File: src/rtl/ext_bus_pkg.sv
// Shared types and constants for the 4-bit external bus sequencer.
// The sequencer and its testbench both import this package.
package ext_bus_pkg;

   typedef enum logic [2:0] {
      ST_IDLE,
      ST_HDR,
      ST_ADDR,
      ST_WDATA,
      ST_WAIT,
      ST_RDATA,
      ST_RESP
   } bus_state_e;

   localparam logic       HDR_MARK        = 1'b1;
   localparam logic [3:0] START_NIBBLE    = 4'b0001;
   localparam logic [7:0] RD_TIMEOUT_DATA = 8'hFF;

   // Address goes out most significant nibble first; idx 0 selects [15:12].
   function automatic logic [3:0] addr_nibble(input logic [15:0] addr, input logic [1:0] idx);
      logic [3:0] nib;
      case (idx)
         2'd0:    nib = addr[15:12];
         2'd1:    nib = addr[11:8];
         2'd2:    nib = addr[7:4];
         default: nib = addr[3:0];
      endcase
      return nib;
   endfunction

endpackage

File: src/rtl/rr_arbiter2.sv
// Two-way round-robin arbiter: on a tie the requester that did not win last
// time is granted. last_grant resets to 1 so requester 0 wins the first tie.
module rr_arbiter2 (
   input  logic       clk,
   input  logic       reset,
   input  logic [1:0] req,
   input  logic       enable,
   output logic       grant_valid,
   output logic       grant_idx,
   output logic [1:0] ready
);

   logic last_grant;

   always_comb begin
      grant_valid = enable && (req != 2'b00);
      case (req)
         2'b01:   grant_idx = 1'b0;
         2'b10:   grant_idx = 1'b1;
         2'b11:   grant_idx = ~last_grant;
         default: grant_idx = 1'b0;
      endcase
      ready = 2'b00;
      if (grant_valid) ready = grant_idx ? 2'b10 : 2'b01;
   end

   always_ff @(posedge clk) begin
      if (reset) last_grant <= 1'b1;
      else if (grant_valid) last_grant <= grant_idx;
   end

endmodule

File: src/rtl/ext_bus_sequencer.sv
// Serialises CPU memory transactions onto the 4-bit external bus: header,
// address and write data go out as nibbles; read data comes back after a start nibble.
//
// Handshake: req_valid[i] is held by requester i until req_ready[i] pulses for
// one cycle in IDLE; request fields are captured in that same cycle.
// resp_valid pulses once to the granted requester; resp_rdata/resp_err hold after it.
module ext_bus_sequencer
   import ext_bus_pkg::*;
#(
   parameter int TIMEOUT = 15
) (
   input  logic        clk,
   input  logic        reset,
   input  logic [1:0]  req_valid,
   output logic [1:0]  req_ready,
   input  logic [1:0]  req_we,
   input  logic [31:0] req_addr,
   input  logic [15:0] req_wdata,
   output logic [1:0]  resp_valid,
   output logic [7:0]  resp_rdata,
   output logic        resp_err,
   output logic        busy,
   output logic [3:0]  tx_pins,
   input  logic [3:0]  rx_pins
);

   localparam logic [7:0] WAIT_LAST = 8'(TIMEOUT - 1);

   bus_state_e  state;
   bus_state_e  state_next;
   logic        arb_enable;
   logic        grant_valid;
   logic        grant_idx;
   logic        g_q;
   logic        we_q;
   logic [15:0] addr_q;
   logic [7:0]  wdata_q;
   logic [1:0]  nib_cnt;
   logic [7:0]  wait_cnt;
   logic [3:0]  rd_hi;

   assign arb_enable = (state == ST_IDLE) && !reset;
   assign busy       = (state != ST_IDLE);

   rr_arbiter2 u_arb (
      .clk         (clk),
      .reset       (reset),
      .req         (req_valid),
      .enable      (arb_enable),
      .grant_valid (grant_valid),
      .grant_idx   (grant_idx),
      .ready       (req_ready)
   );

   always_comb begin
      state_next = state;
      tx_pins    = 4'h0;
      resp_valid = 2'b00;
      case (state)
         ST_IDLE: if (grant_valid) state_next = ST_HDR;
         ST_HDR: begin
            tx_pins    = {HDR_MARK, we_q, 2'b00};
            state_next = ST_ADDR;
         end
         ST_ADDR: begin
            tx_pins = addr_nibble(addr_q, nib_cnt);
            if (nib_cnt == 2'd3) state_next = we_q ? ST_WDATA : ST_WAIT;
         end
         ST_WDATA: begin
            tx_pins = nib_cnt[0] ? wdata_q[3:0] : wdata_q[7:4];
            if (nib_cnt[0]) state_next = ST_RESP;
         end
         // A start nibble on the final wait cycle still wins over the timeout.
         ST_WAIT: begin
            if (rx_pins == START_NIBBLE) state_next = ST_RDATA;
            else if (wait_cnt == WAIT_LAST) state_next = ST_RESP;
         end
         ST_RDATA: if (nib_cnt[0]) state_next = ST_RESP;
         ST_RESP: begin
            if (!reset) resp_valid = g_q ? 2'b10 : 2'b01;
            state_next = ST_IDLE;
         end
         default: state_next = ST_IDLE;
      endcase
   end

   always_ff @(posedge clk) begin
      if (reset) begin
         state      <= ST_IDLE;
         g_q        <= 1'b0;
         we_q       <= 1'b0;
         addr_q     <= 16'h0;
         wdata_q    <= 8'h0;
         nib_cnt    <= 2'd0;
         wait_cnt   <= 8'd0;
         rd_hi      <= 4'h0;
         resp_rdata <= 8'h0;
         resp_err   <= 1'b0;
      end else begin
         state    <= state_next;
         nib_cnt  <= (state_next != state) ? 2'd0 : nib_cnt + 2'd1;
         wait_cnt <= (state == ST_WAIT) ? wait_cnt + 8'd1 : 8'd0;
         if (grant_valid) begin
            g_q     <= grant_idx;
            we_q    <= req_we[grant_idx];
            addr_q  <= grant_idx ? req_addr[31:16] : req_addr[15:0];
            wdata_q <= grant_idx ? req_wdata[15:8] : req_wdata[7:0];
         end
         if (state == ST_RDATA && !nib_cnt[0]) rd_hi <= rx_pins;
         if (state_next == ST_RESP) begin
            case (state)
               ST_WDATA: resp_err <= 1'b0;
               ST_WAIT: begin
                  resp_rdata <= RD_TIMEOUT_DATA;
                  resp_err   <= 1'b1;
               end
               ST_RDATA: begin
                  resp_rdata <= {rd_hi, rx_pins};
                  resp_err   <= 1'b0;
               end
               default: ;
            endcase
         end
      end
   end

endmodule

File: config.mk
export PLATFORM = ihp-sg13g2
export DESIGN_NAME = ext_bus_sequencer
export DESIGN_NICKNAME = d
export VERILOG_FILES = /design/src/rtl/ext_bus_pkg.sv /design/src/rtl/rr_arbiter2.sv /design/src/rtl/ext_bus_sequencer.sv
export SDC_FILE = /design/constraint.sdc
export NUM_CORES = 1
export LEC_CHECK = 0
export BUFFER_PORTS_ARGS = -buffer_cell sg13g2_buf_4
export CORE_MARGIN = 35
export CORE_UTILIZATION = 32
export DETAILED_ROUTE_END_ITERATION = 8
export PLACE_DENSITY = 0.63
export SLEW_MARGIN = 15
export SYNTH_ARGS = -nofsm -noshare
export SYNTH_HDL_FRONTEND = slang
export SYNTH_SLANG_ARGS = --single-unit
File: constraint.sdc
create_clock -name clk -period 1.3 [get_ports clk]
set_input_delay 0.26 -clock clk [delete_from_list [all_inputs] [get_ports clk]]
set_output_delay 0.26 -clock clk [all_outputs]
set_load 0.02 [all_outputs]
## After elaboration in Yosys (flattened, before gate mapping)

Cells that the tools add are included.

- Register bits: 53
- Input port bits: 58
- Output and inout bits: 18
- Logic and storage cells: 69

- Add/subtract/negate cells: 2
- Order comparisons: 1
- Equal/unequal tests: 15
- Mux-type cells: 22
- Bitwise logic cells: 2
- Reductions and logical operators: 16

Operator list:

| cell | count |
|---|---|
| $pmux W4 S3 | 2 |
| $mux W3 | 6 |
| $mux W16 | 1 |
| $pmux W8 S2 | 1 |
| $pmux W3 S5 | 1 |
| $eq A3 B3 Y1 const B | 4 |
| $mux W2 | 5 |
| $add A8 B1 Y8 const B | 1 |
| $eq A2 B2 Y1 const B | 4 |
| $eq A8 B4 Y1 const B | 1 |
| $mux W8 | 1 |
| $eq A3 B2 Y1 const B | 2 |
| $reduce_bool A2 Y1 | 3 |
| $reduce_or A2 Y1 | 3 |
| $eq A4 B1 Y1 const B | 1 |
| $mux W4 | 1 |
| $pmux W1 S2 | 2 |
| $reduce_and A2 Y1 | 2 |
| $eq A3 B1 Y1 const B | 1 |
| $logic_and A1 B1 Y1 | 3 |
| $logic_not A3 Y1 | 1 |
| $ne A3 B3 Y1 | 1 |
| $reduce_bool A3 Y1 | 1 |
| $add A2 B1 Y2 const B | 1 |
| other kinds (6) | 9 |

## Longest topological paths before layout

Gate-level depths: netlist of run 1.

- Depth in word-level cells: 7
- Mapped depth: 7
- Gate-level depth less buffers: 5

## Modules after synthesis

A second synthesis of run 1 with hierarchy kept.

- Cell total of the unflattened synthesis: 356
- Area total of the unflattened synthesis: 5459.5 um2

Modules (own cells, without submodules):

| module | instances | cells each | area an instance (um2) |
|---|---|---|---|
| ext_bus_sequencer | 1 | 343 | 5303.5 |
| rr_arbiter2 | 1 | 13 | 156.0 |

## Least setup slack after synthesis of run 1

OpenSTA, ideal clock, no wires.

- Path type: reg-to-output
- Start point: reg state[1]
- End point: out req_ready[0]
- Data arrival time: 1067 ps
- Data required time: 1040 ps
- Path slack: -27 ps
- Stages on the path, launching flop included: 7
- Buffers on the path: 3
- Cells stage by stage: dfrbpq_1 -> buf_8 -> or3_1 -> a21o_1 -> buf_2 -> buf_2 -> nor3_1

- Cells in the longest elaborated chain, start to end: 4

Ends and longest elaborated chain:

| element | line | RTL |
|---|---|---|
| start: declaration | ext_bus_sequencer.sv:29 | `bus_state_e state;` |
| start signal: assignment | ext_bus_sequencer.sv:100 | `state <= state_next;` |
| $logic_not A3 Y1 | ext_bus_sequencer.sv:42 | `assign arb_enable = (state == ST_IDLE) && !reset;` |
| $logic_and A1 B1 Y1 | ext_bus_sequencer.sv:42 |  |
| $logic_and A1 B1 Y1 | rr_arbiter2.sv:16 | `grant_valid = enable && (req != 2'b00);` |
| $mux W2 | rr_arbiter2.sv:24 | `if (grant_valid) ready = grant_idx ? 2'b10 : 2'b01;` |
| end: declaration | ext_bus_sequencer.sv:15 | `output logic [1:0] req_ready,` |

Every way passes these cells.

## Worst setup path after layout of run 1

- Start point: reg nib_cnt[0]
- End point: out tx_pins[2]

- Cells in the longest elaborated chain, start to end: 3
- Elaborated cells on any way between the ends: 6
- Classes of those cells: eq/ne (2); mux (3); reduce/logical (1)

Ends and longest elaborated chain:

| element | line | RTL |
|---|---|---|
| start: declaration | ext_bus_sequencer.sv:38 | `logic [1:0] nib_cnt;` |
| start signal: assignment | ext_bus_sequencer.sv:101 | `nib_cnt <= (state_next != state) ? 2'd0 : nib_cnt + 2'd1;` |
| $eq A2 B2 Y1 (tied with other cells) | ext_bus_pkg.sv:22 | `case (idx)` |
| $pmux W4 S3 | ext_bus_pkg.sv:22 |  |
| $pmux W4 S3 (*) | ext_bus_sequencer.sv:59 | `case (state)` |
| end: declaration | ext_bus_sequencer.sv:23 | `output logic [3:0] tx_pins,` |

Every way passes the cells marked *; elsewhere a longest branch is shown, timed or not.

==> flow_summary.toml, run 1 <==
[layout]
layout_commonest_cell = "buf_4"
final_nets = 539
syn_to_final_growth_pct = 35.0
drive_gt1_share_pct = 25.1
instances_no_fill = 482
final_util_pct = 44.8
final_cell_mix = "buf_4 (89), nor2_1 (74), tiehi (53)"
antenna_cells = 0

[floorplan]
die_y_um = 199
start_util_pct = 33.2
tap-cell-count = 0
core_region_area_um2 = 16100
fp.dieW_um = 199
pin_count = 76
rows = 33
dieArea_um2 = 39700

[run_status]
violations = "setup timing"
status = "complete, but fails checks"

[timing]
slew_headroom_pct = 90.9
clock_skew_ns = 0.00401
fin_crit_ns = 1.32
hold_viol = 0
setup_viol = 1
min_period_over_period_pct = 102
setup_ws_ns = -0.0217
slew_violations = 0
max_freq_ghz = 0.757
fin_tns_setup_ns = -0.0217
hold_ws_ns = 0.187
worst_slew_pin_slew_ns = 0.229
drv_fanout = 0
rsz0062_at_grt = "yes"

[power_and_ir_drop]
power_mw = 3.70
p_leak_nw = 590
p_per_area_nw_per_um2 = 512
ir_drop_v = 0.00412

[logic_synthesis]
synth_cell_type_count = 32
syn-cell-area_um2 = 5350
ys_ff_latch = 53
synth_seq_area_share_pct = 48.5
synthCells = 317
ys_warn_count = 1
syn_avg_cell_area_um2 = 16.9

[worst_setup_path]
cp-end-kind = "primary output"
arrival_ns = 1.06
worstPathRequired_ns = 1.04
cp_max_fo = 6
crit_type = "reg2out"
timing.critical_path.from_type = "flop"

[clock_tree]
worstSkewPairLatency_ns = 0.23
clock-sinks = 53
clk_pin_slew_ns = 0.05
htree_levels = 3
cts_tree = "done"
clock_path_buffers = 2
cts_buffers = 9
clockRootBuffer = "buf_4"

[route]
routedLengthmetal2_um = 6560
ant_nets = 0
drc_errors = 0
drt_iter0_markers = 89
vias = 2492
dr_wl_metal4_um = 208
metal3_wirelength_um = 5450
wl_per_cell_um = 25.4
totalWireLength_um = 12200
dr.pass1.iters = 4
vias_per_cell = 5.17

[placed_design]
place.gp.congestion = 0.548
place_inst = 460
dp_hpwl_um = 10200
numPortBuffers = 75

[global_route]
grt_pass1_vias = 2745
grtUsageTotal_pct = 4.15
grt_max_degree = 9
antenna_found_initial = 0
gr-total-overflow = 0
grt_pass1_wl_um = 18300

[flow_run]
maxCapViolations = 0

[worst_hold_path]
min_path_type = "in2reg"
==> critical path: stages, from the launching register on <==
cell,delay (ns)
dfrbpq_2,0.23
mux4_1,0.24
nor2_1,0.07
a21oi_1,0.05
a22oi_1,0.10
nor2_2,0.05
buf_4,0.09
==> layout make-up <==
class                   count  area [um^2]
inverters                  25          136
flip-flops and latches     53         2600
clock inverters             3         16.3
tie cells                  53          385
repair buffers            121         1530
multi-input cells         218         2420
fillers                  1001         8890
clock buffers               9          131
==> synthesized netlist by cell type (all sizes together) <==
cell type / instances / area (um^2)
nor4: 2 / 21.8
o21ai: 2 / 18.1
a21oi: 14 / 132
dfrbpq: 53 / 2600
and3: 2 / 25.4
a22oi: 2 / 21.7
mux4: 4 / 152
nand4: 4 / 43.5
tiehi: 1 / 7.26
nor2b: 6 / 58.1
mux2: 32 / 581
nand3b: 1 / 12.7
buf: 20 / 227
nor2: 78 / 570
and2: 1 / 9.07
or3: 2 / 25.4
a21o: 2 / 25.4
nand2b: 4 / 41.7
xor2: 6 / 87.1
a221oi: 9 / 131
nand2: 8 / 58.1
nand3: 6 / 54.4
nor3: 30 / 272
xnor2: 2 / 29.0
and4: 1 / 14.5
inv: 25 / 136
==> registers in the layout, summed over array words and instances (netlist names) <==
| name | count |
|---|---|
| addr_q | 16 |
| resp_err | 1 |
| nib_cnt | 2 |
| state | 3 |
| resp_rdata | 8 |
| u_arb.last_grant | 1 |
| wdata_q | 8 |
| g_q | 1 |
| we_q | 1 |
| wait_cnt | 8 |
| rd_hi | 4 |
==> timing repair <==
action,CTS,global route
hold buffers,0,0
setup buffers,7,3
endpoints found under the setup margin,16,25
pin swaps,4,4
resized for setup,15,11
==> worst paths after layout <==
| check | startpoint | endpoint | slack [ns] | cells after the start |
|---|---|---|---|---|
| setup / recovery | nib_cnt[0] | tx_pins[2] | -0.02 | 6 |
| hold / removal | reset | g_q | 0.19 | 2 |
| setup reg to reg | state[2] | wdata_q[5] | 0.12 | 8 |
| hold reg to reg | resp_rdata[2] | resp_rdata[2] | 0.31 | 2 |
==> power by group <==
part           internal (mW)  switching (mW)  total (mW)
clock                  0.262           0.345       0.608
combinational          0.371           0.315       0.686
sequential              2.35          0.0495        2.40
total                   2.99           0.710        3.70
==> metal layers <==
layer,global-route usage (%),vias up,share of wire (%)
Metal1,-,1392,-
Metal2,10.2,1069,54
Metal3,6.74,31,45
Metal4,0,0,1.7
Metal5,0,-,0
==> through the flow <==
stage / instance area (um^2) / setup WS, ns
final: 7220 / -0.0217
after detailed placement: 6910 / -0.0107
after CTS: 7160 / -0.0202
after floorplan: 5740 / 0.0566
after global routing: 7220 / -0.108
after global placement: 6900 / 0.113
==> logic make-up (layout without fill, tap and decap cells) <==
family / count (synthesis) / in the layout / synth area share (%)
AO/OA/AOI/OAI: 29 / 29 / 6.14
multiplexers: 36 / 36 / 13.7
buffers and inverters: 45 / 158 / 6.78
XOR/XNOR: 8 / 8 / 2.17
AND/OR/NAND/NOR: 145 / 145 / 22.6
other: 1 / 53 / 0.136
flip-flops: 53 / 53 / 48.5
(Power assumes the default switching activity.)
==> run 2: changes to the inputs <==
--- a/config.mk
+++ b/config.mk
@@ -8,6 +8,7 @@
 export BUFFER_PORTS_ARGS = -buffer_cell sg13g2_buf_4
 export CORE_MARGIN = 35
 export CORE_UTILIZATION = 32
+export CTS_BUF_LIST = sg13g2_buf_8 sg13g2_buf_16
 export DETAILED_ROUTE_END_ITERATION = 8
 export PLACE_DENSITY = 0.63
 export SLEW_MARGIN = 15
==> flow_summary.toml, run 2 (synthesis gave the netlist of run 1 again) <==
[layout]
top_register = "addr_q"
final_nets = 537
final_area_um2 = 7220
final_cell_mix = "buf_4 (78), nor2_1 (75), tiehi (53)"
drive_gt1_share_pct = 23.3
antenna_cells = 0
final_util_pct = 44.8
layout_commonest_cell = "buf_4"
largest_reg_flops = 16
syn_to_final_growth_pct = 35.0

[placed_design]
postPlaceCellArea_um2 = 6910
dp_hpwl_um = 10200
numPortBuffers = 75
place.gp.congestion = 0.548

[worst_hold_path]
min_path_type = "in2reg"
holdPathStages = 2

[worst_setup_path]
path_cells = "buf_1, mux4_1, nor2_1, nor3_1, buf_4"
path_delay_family = "buffers and inverters"
timing.critical_path.buf_inv = 2
arrival_ns = 0.98
crit_type = "reg2out"
timing.critical_path.from_type = "flop"
worstPathRequired_ns = 1.04
cp_slowest_cell = "dfrbpq_2"
rr_worst_depth = 7
cp.depth = 5
critPathMaxStageDelay_ns = 0.21
cp-end-kind = "primary output"
cp_max_fo = 7

[floorplan]
dieArea_um2 = 39700
die_y_um = 199
rows = 33
tap-cell-count = 0
core_region_area_um2 = 16100
start_util_pct = 33.2
fp.dieW_um = 199
pin_count = 76

[timing]
clock_skew_ns = 0.00279
setup_viol = 0
rsz0062_at_grt = "yes"
worst_slew_pin_slew_ns = 0.225
slew_headroom_pct = 91.0
slew_violations = 0
fin_crit_ns = 1.24
hold_viol = 0
fin_tns_setup_ns = 0
max_freq_ghz = 0.805
min_period_over_period_pct = 95.5
drv_fanout = 0

[route]
ant_nets = 0
totalWireLength_um = 12000
drc_errors = 0
routedLengthmetal2_um = 6530
metal3_wirelength_um = 5390
wl_per_cell_um = 25.1
dr.pass1.iters = 4
vias_per_cell = 5.13
dr_wl_metal4_um = 122
vias = 2463
drt_iter0_markers = 62

[clock_tree]
cts_tree = "done"
holdBufCountCts = 0
worstSkewPairLatency_ns = 0.17
cts_buffers = 9
clk_pin_slew_ns = 0.03
htree_levels = 3
clock-sinks = 53
clock_path_buffers = 2
clockRootBuffer = "buf_8"

[power_and_ir_drop]
p_leak_nw = 592
p_per_area_nw_per_um2 = 550
ir_drop_v = 0.00430
power_mw = 3.97

[flow_run]
maxCapViolations = 0

[global_route]
grt_pass1_wl_um = 18100
gr-total-overflow = 0
grtUsageTotal_pct = 4.10
grt_pass1_vias = 2713
grt_max_degree = 9
antenna_found_initial = 0

[run_status]
status = "finished, final reports clean"
run 2: where the power goes:
part	internal (mW)	switching (mW)
registers	2.36	0.0494
clock network	0.516	0.383
logic	0.352	0.304
total	3.23	0.736
run 2: area by class of cell:
cell class              count  area, um^2
tie cells                  53         385
inverters                  25         136
multi-input cells         218        2400
repair buffers            119        1470
fillers                   995        8890
clock buffers               9         212
flip-flops and latches     53        2600
clock inverters             3        16.3
run 2: path summary, 6_finish.rpt:
kind / startpoint / endpoint / slack (ns)
setup / recovery: nib_cnt[0] / tx_pins[0] / 0.06
hold / removal: reset / g_q / 0.25
setup reg to reg: state[1] / addr_q[6] / 0.14
hold reg to reg: resp_rdata[2] / resp_rdata[2] / 0.30
run 2: per-stage QoR:
step | setup WS [ns] | hold slack (ns) | instances
2_1_floorplan | 0.0566 | 0.283 | 369
3_3_place_gp | 0.113 | 0.295 | 459
3_5_place_dp | -0.0107 | 0.298 | 460
4_1_cts | 0.00504 | 0.239 | 475
5_1_grt | -0.0212 | 0.250 | 480
6_report | 0.0582 | 0.251 | 480
run 2: repair_timing:
item / 4_1_cts / 5_1_grt
pin swaps: 1 / 5
endpoints found under the setup margin: 14 / 19
resized for setup: 7 / 4
setup buffers: 3 / 5
run 2: per-layer routing:
metal / share of wire (%) / up-vias / track usage, %
Metal1: - / 1389 / -
Metal2: 54 / 1051 / 10.0
Metal3: 45 / 23 / 6.72
Metal4: 1.0 / 0 / 0
Metal5: 0 / - / 0
==> run 3: changes to the inputs <==
--- a/config.mk
+++ b/config.mk
@@ -5,8 +5,9 @@
 export SDC_FILE = /design/constraint.sdc
 export NUM_CORES = 1
 export LEC_CHECK = 0
+export ABC_AREA = 1
 export BUFFER_PORTS_ARGS = -buffer_cell sg13g2_buf_4
-export CORE_MARGIN = 35
+export CORE_MARGIN = 25
 export CORE_UTILIZATION = 32
 export CTS_BUF_LIST = sg13g2_buf_8 sg13g2_buf_16
 export DETAILED_ROUTE_END_ITERATION = 8
==> flow_summary.toml, run 3 <==
[route]
totalWireLength_um = 11600
drt_iter0_markers = 98
ant_nets = 0
vias_per_cell = 5.11
dr.pass1.iters = 4
wl_per_cell_um = 23.2
drc_errors = 0
vias = 2569

[logic_synthesis]
synthTopCellsByCount = "dfrbpq_1 (53), nand2_1 (40), a22oi_1 (33)"
yosysMostFrequentCell = "dfrbpq_1"
synth_flop_cell = "dfrbpq_1"
synth_top_area_cell = "dfrbpq_1"
ys_ff_latch = 53
yosys.area.top_type_share_pct = 49.7
syn_avg_cell_area_um2 = 15.3
synth_seq_area_share_pct = 49.7
synth_cell_type_count = 26
ys_warn_count = 1
synthCells = 341
synth.area.top_cells = "dfrbpq_1 (50%), a22oi_1 (6.9%), nand2_1 (5.6%)"
syn-cell-area_um2 = 5230

[floorplan]
tap-cell-count = 0
core_region_area_um2 = 15900
dieArea_um2 = 31600
start_util_pct = 32.9
pin_count = 76
fp.dieW_um = 178
die_y_um = 178
rows = 33

[clock_tree]
clk_pin_slew_ns = 0.03
clock-sinks = 53
worstSkewPairLatency_ns = 0.18
clockRootBuffer = "buf_8"
clock_path_buffers = 2
cts_tree = "done"
cts_buffers = 9
htree_levels = 3

[layout]
final_nets = 560
drive_gt1_share_pct = 30.8
top_register = "addr_q"
instances_no_fill = 503
syn_to_final_growth_pct = 36.3
antenna_cells = 0
final_cell_mix = "buf_4 (76), tiehi (53), dfrbpq_1 (48)"
layout_commonest_cell = "buf_4"
largest_reg_flops = 16

[worst_setup_path]
cp_max_fo = 8
r2r_slack_ns = 0.09
rr_worst_depth = 9
timing.critical_path.from_type = "flop"
cp-end-kind = "primary output"
r2r_start = "state[1]"
arrival_ns = 1.01
crit_type = "reg2out"
r2r_end = "addr_q[4]"
worstPathRequired_ns = 1.04

[power_and_ir_drop]
clockPowerShare_pct = 25.0
p_sw_share_pct = 17.8
p_leak_nw = 587
ir_drop_v = 0.00745
p_per_area_nw_per_um2 = 516
intPower_mw = 3.02
power.share.sequential_pct = 63.5
p_switching_mw = 0.654
p_comb_share_pct = 11.5

[global_route]
grt_pass1_vias = 2771
use_metal2_pct = 12.1
grt_use_metal3_pct = 8.43
grt_max_degree = 9
use_metal4_pct = 0
top_usage_layer = "Metal2"
grt_pass1_wl_um = 17800
grtUsageTotal_pct = 5.04
antenna_found_initial = 0
gr-total-overflow = 0

[placed_design]
numPortBuffers = 75
place.gp.congestion = 0.534
dp_hpwl_um = 9680
place_inst = 481

[flow_run]
maxCapViolations = 0

[worst_hold_path]
hold_end = "addr_q[14]"
min_path_type = "in2reg"
min_from = "req_addr[30]"
holdPathStages = 3

[timing]
drv_fanout = 0
rsz0062_at_grt = "yes"
setup_viol = 0
clock_skew_ns = 0.00410
slew_headroom_pct = 90.9
fin_crit_ns = 1.27
hold_ws_ns = 0.259
slew_violations = 0
min_period_over_period_pct = 98.0
max_freq_ghz = 0.785
worst_slew_pin_slew_ns = 0.227
hold_viol = 0

[run_status]
status = "finished, final reports clean"
[run 3: cell count changes after synthesis, moves of 13 or more]
cell     previous run  this run
nor2_1             77        32
mux2_1             32         1
nor3_1             30        13
nand3_1             6        19
a21oi_2             1        17
a22oi_1             2        33
nand2_2             0        20
nand2_1             8        40
[run 3: cell families after synthesis]
kind of cell    count (synthesis)  synth area share, %
simple gates                  154                 25.2
compound gates                 81                 17.1
flops                          53                 49.7
buf+inv                        51                 7.47
mux                             1                0.347
other cells                     1                0.139
[run 3: worst max-delay path by stage]
stage / from / end / slack (ns) / cells after the start
floorplan: state[1] / req_ready[1] / 0.13 / 7
global placement: rx_pins[2] / resp_rdata[7] / 0.06 / 11
detailed placement: rx_pins[2] / resp_rdata[6] / 0.01 / 11
CTS: state[2] / tx_pins[0] / 0.0007 / 5
global route: nib_cnt[0] / tx_pins[3] / -0.07 / 6
finish: nib_cnt[0] / tx_pins[3] / 0.03 / 5
[run 3: layer usage]
layer   vias to the layer above  wire [um]  share of wire, %
Metal5                        -          0                 0
Metal4                        0         75              0.64
Metal3                       18       5330                46
Metal2                     1096       6240                54
Metal1                     1455          -                 -
[run 3: cell type report]
class	count	area, um^2
fillers	970	8740
repair buffers	114	1440
clock inverters	3	16.3
tie cells	53	385
clock buffers	9	212
multi-input cells	236	2250
flip-flops and latches	53	2610
inverters	35	207
[run 3: metrics by stage]
stage               TNS (ns)  worst slack [ns]  utilization, %  power, mW  cell area (um^2)
CTS                        0          0.000715            44.2       3.70              7010
floorplan                  0             0.134               -       2.57              5600
detailed placement         0            0.0140            42.5       2.75              6750
finish                     0            0.0263            44.9       3.68              7120
global route          -0.137           -0.0664            44.9       3.82              7120
global placement           0            0.0644            42.5       2.75              6750
[run 3: power by group through the flow]
stage	Sequential, mW	Combinational, mW	Clock (mW)
after CTS	2.34	0.407	0.953
after floorplan	2.34	0.227	0
after global routing	2.34	0.467	1.02
final	2.34	0.423	0.919
after global placement	2.35	0.395	0
after detailed placement	2.35	0.400	0
[run 3: what timing repair did]
action                     in CTS  in global routing
setup endpoints to repair       6                 16
pin swaps                       1                  7
hold buffers                    0                  0
setup buffers                   1                 10
cloned                          0                  0
resized for setup               9                  9
[run 3: worst max-delay path, cell delays in order (launching register included)]
cell      delay, ns
dfrbpq_2       0.23
buf_2          0.15
mux2_1         0.19
a21oi_1        0.08
o21ai_1        0.08
buf_4          0.10
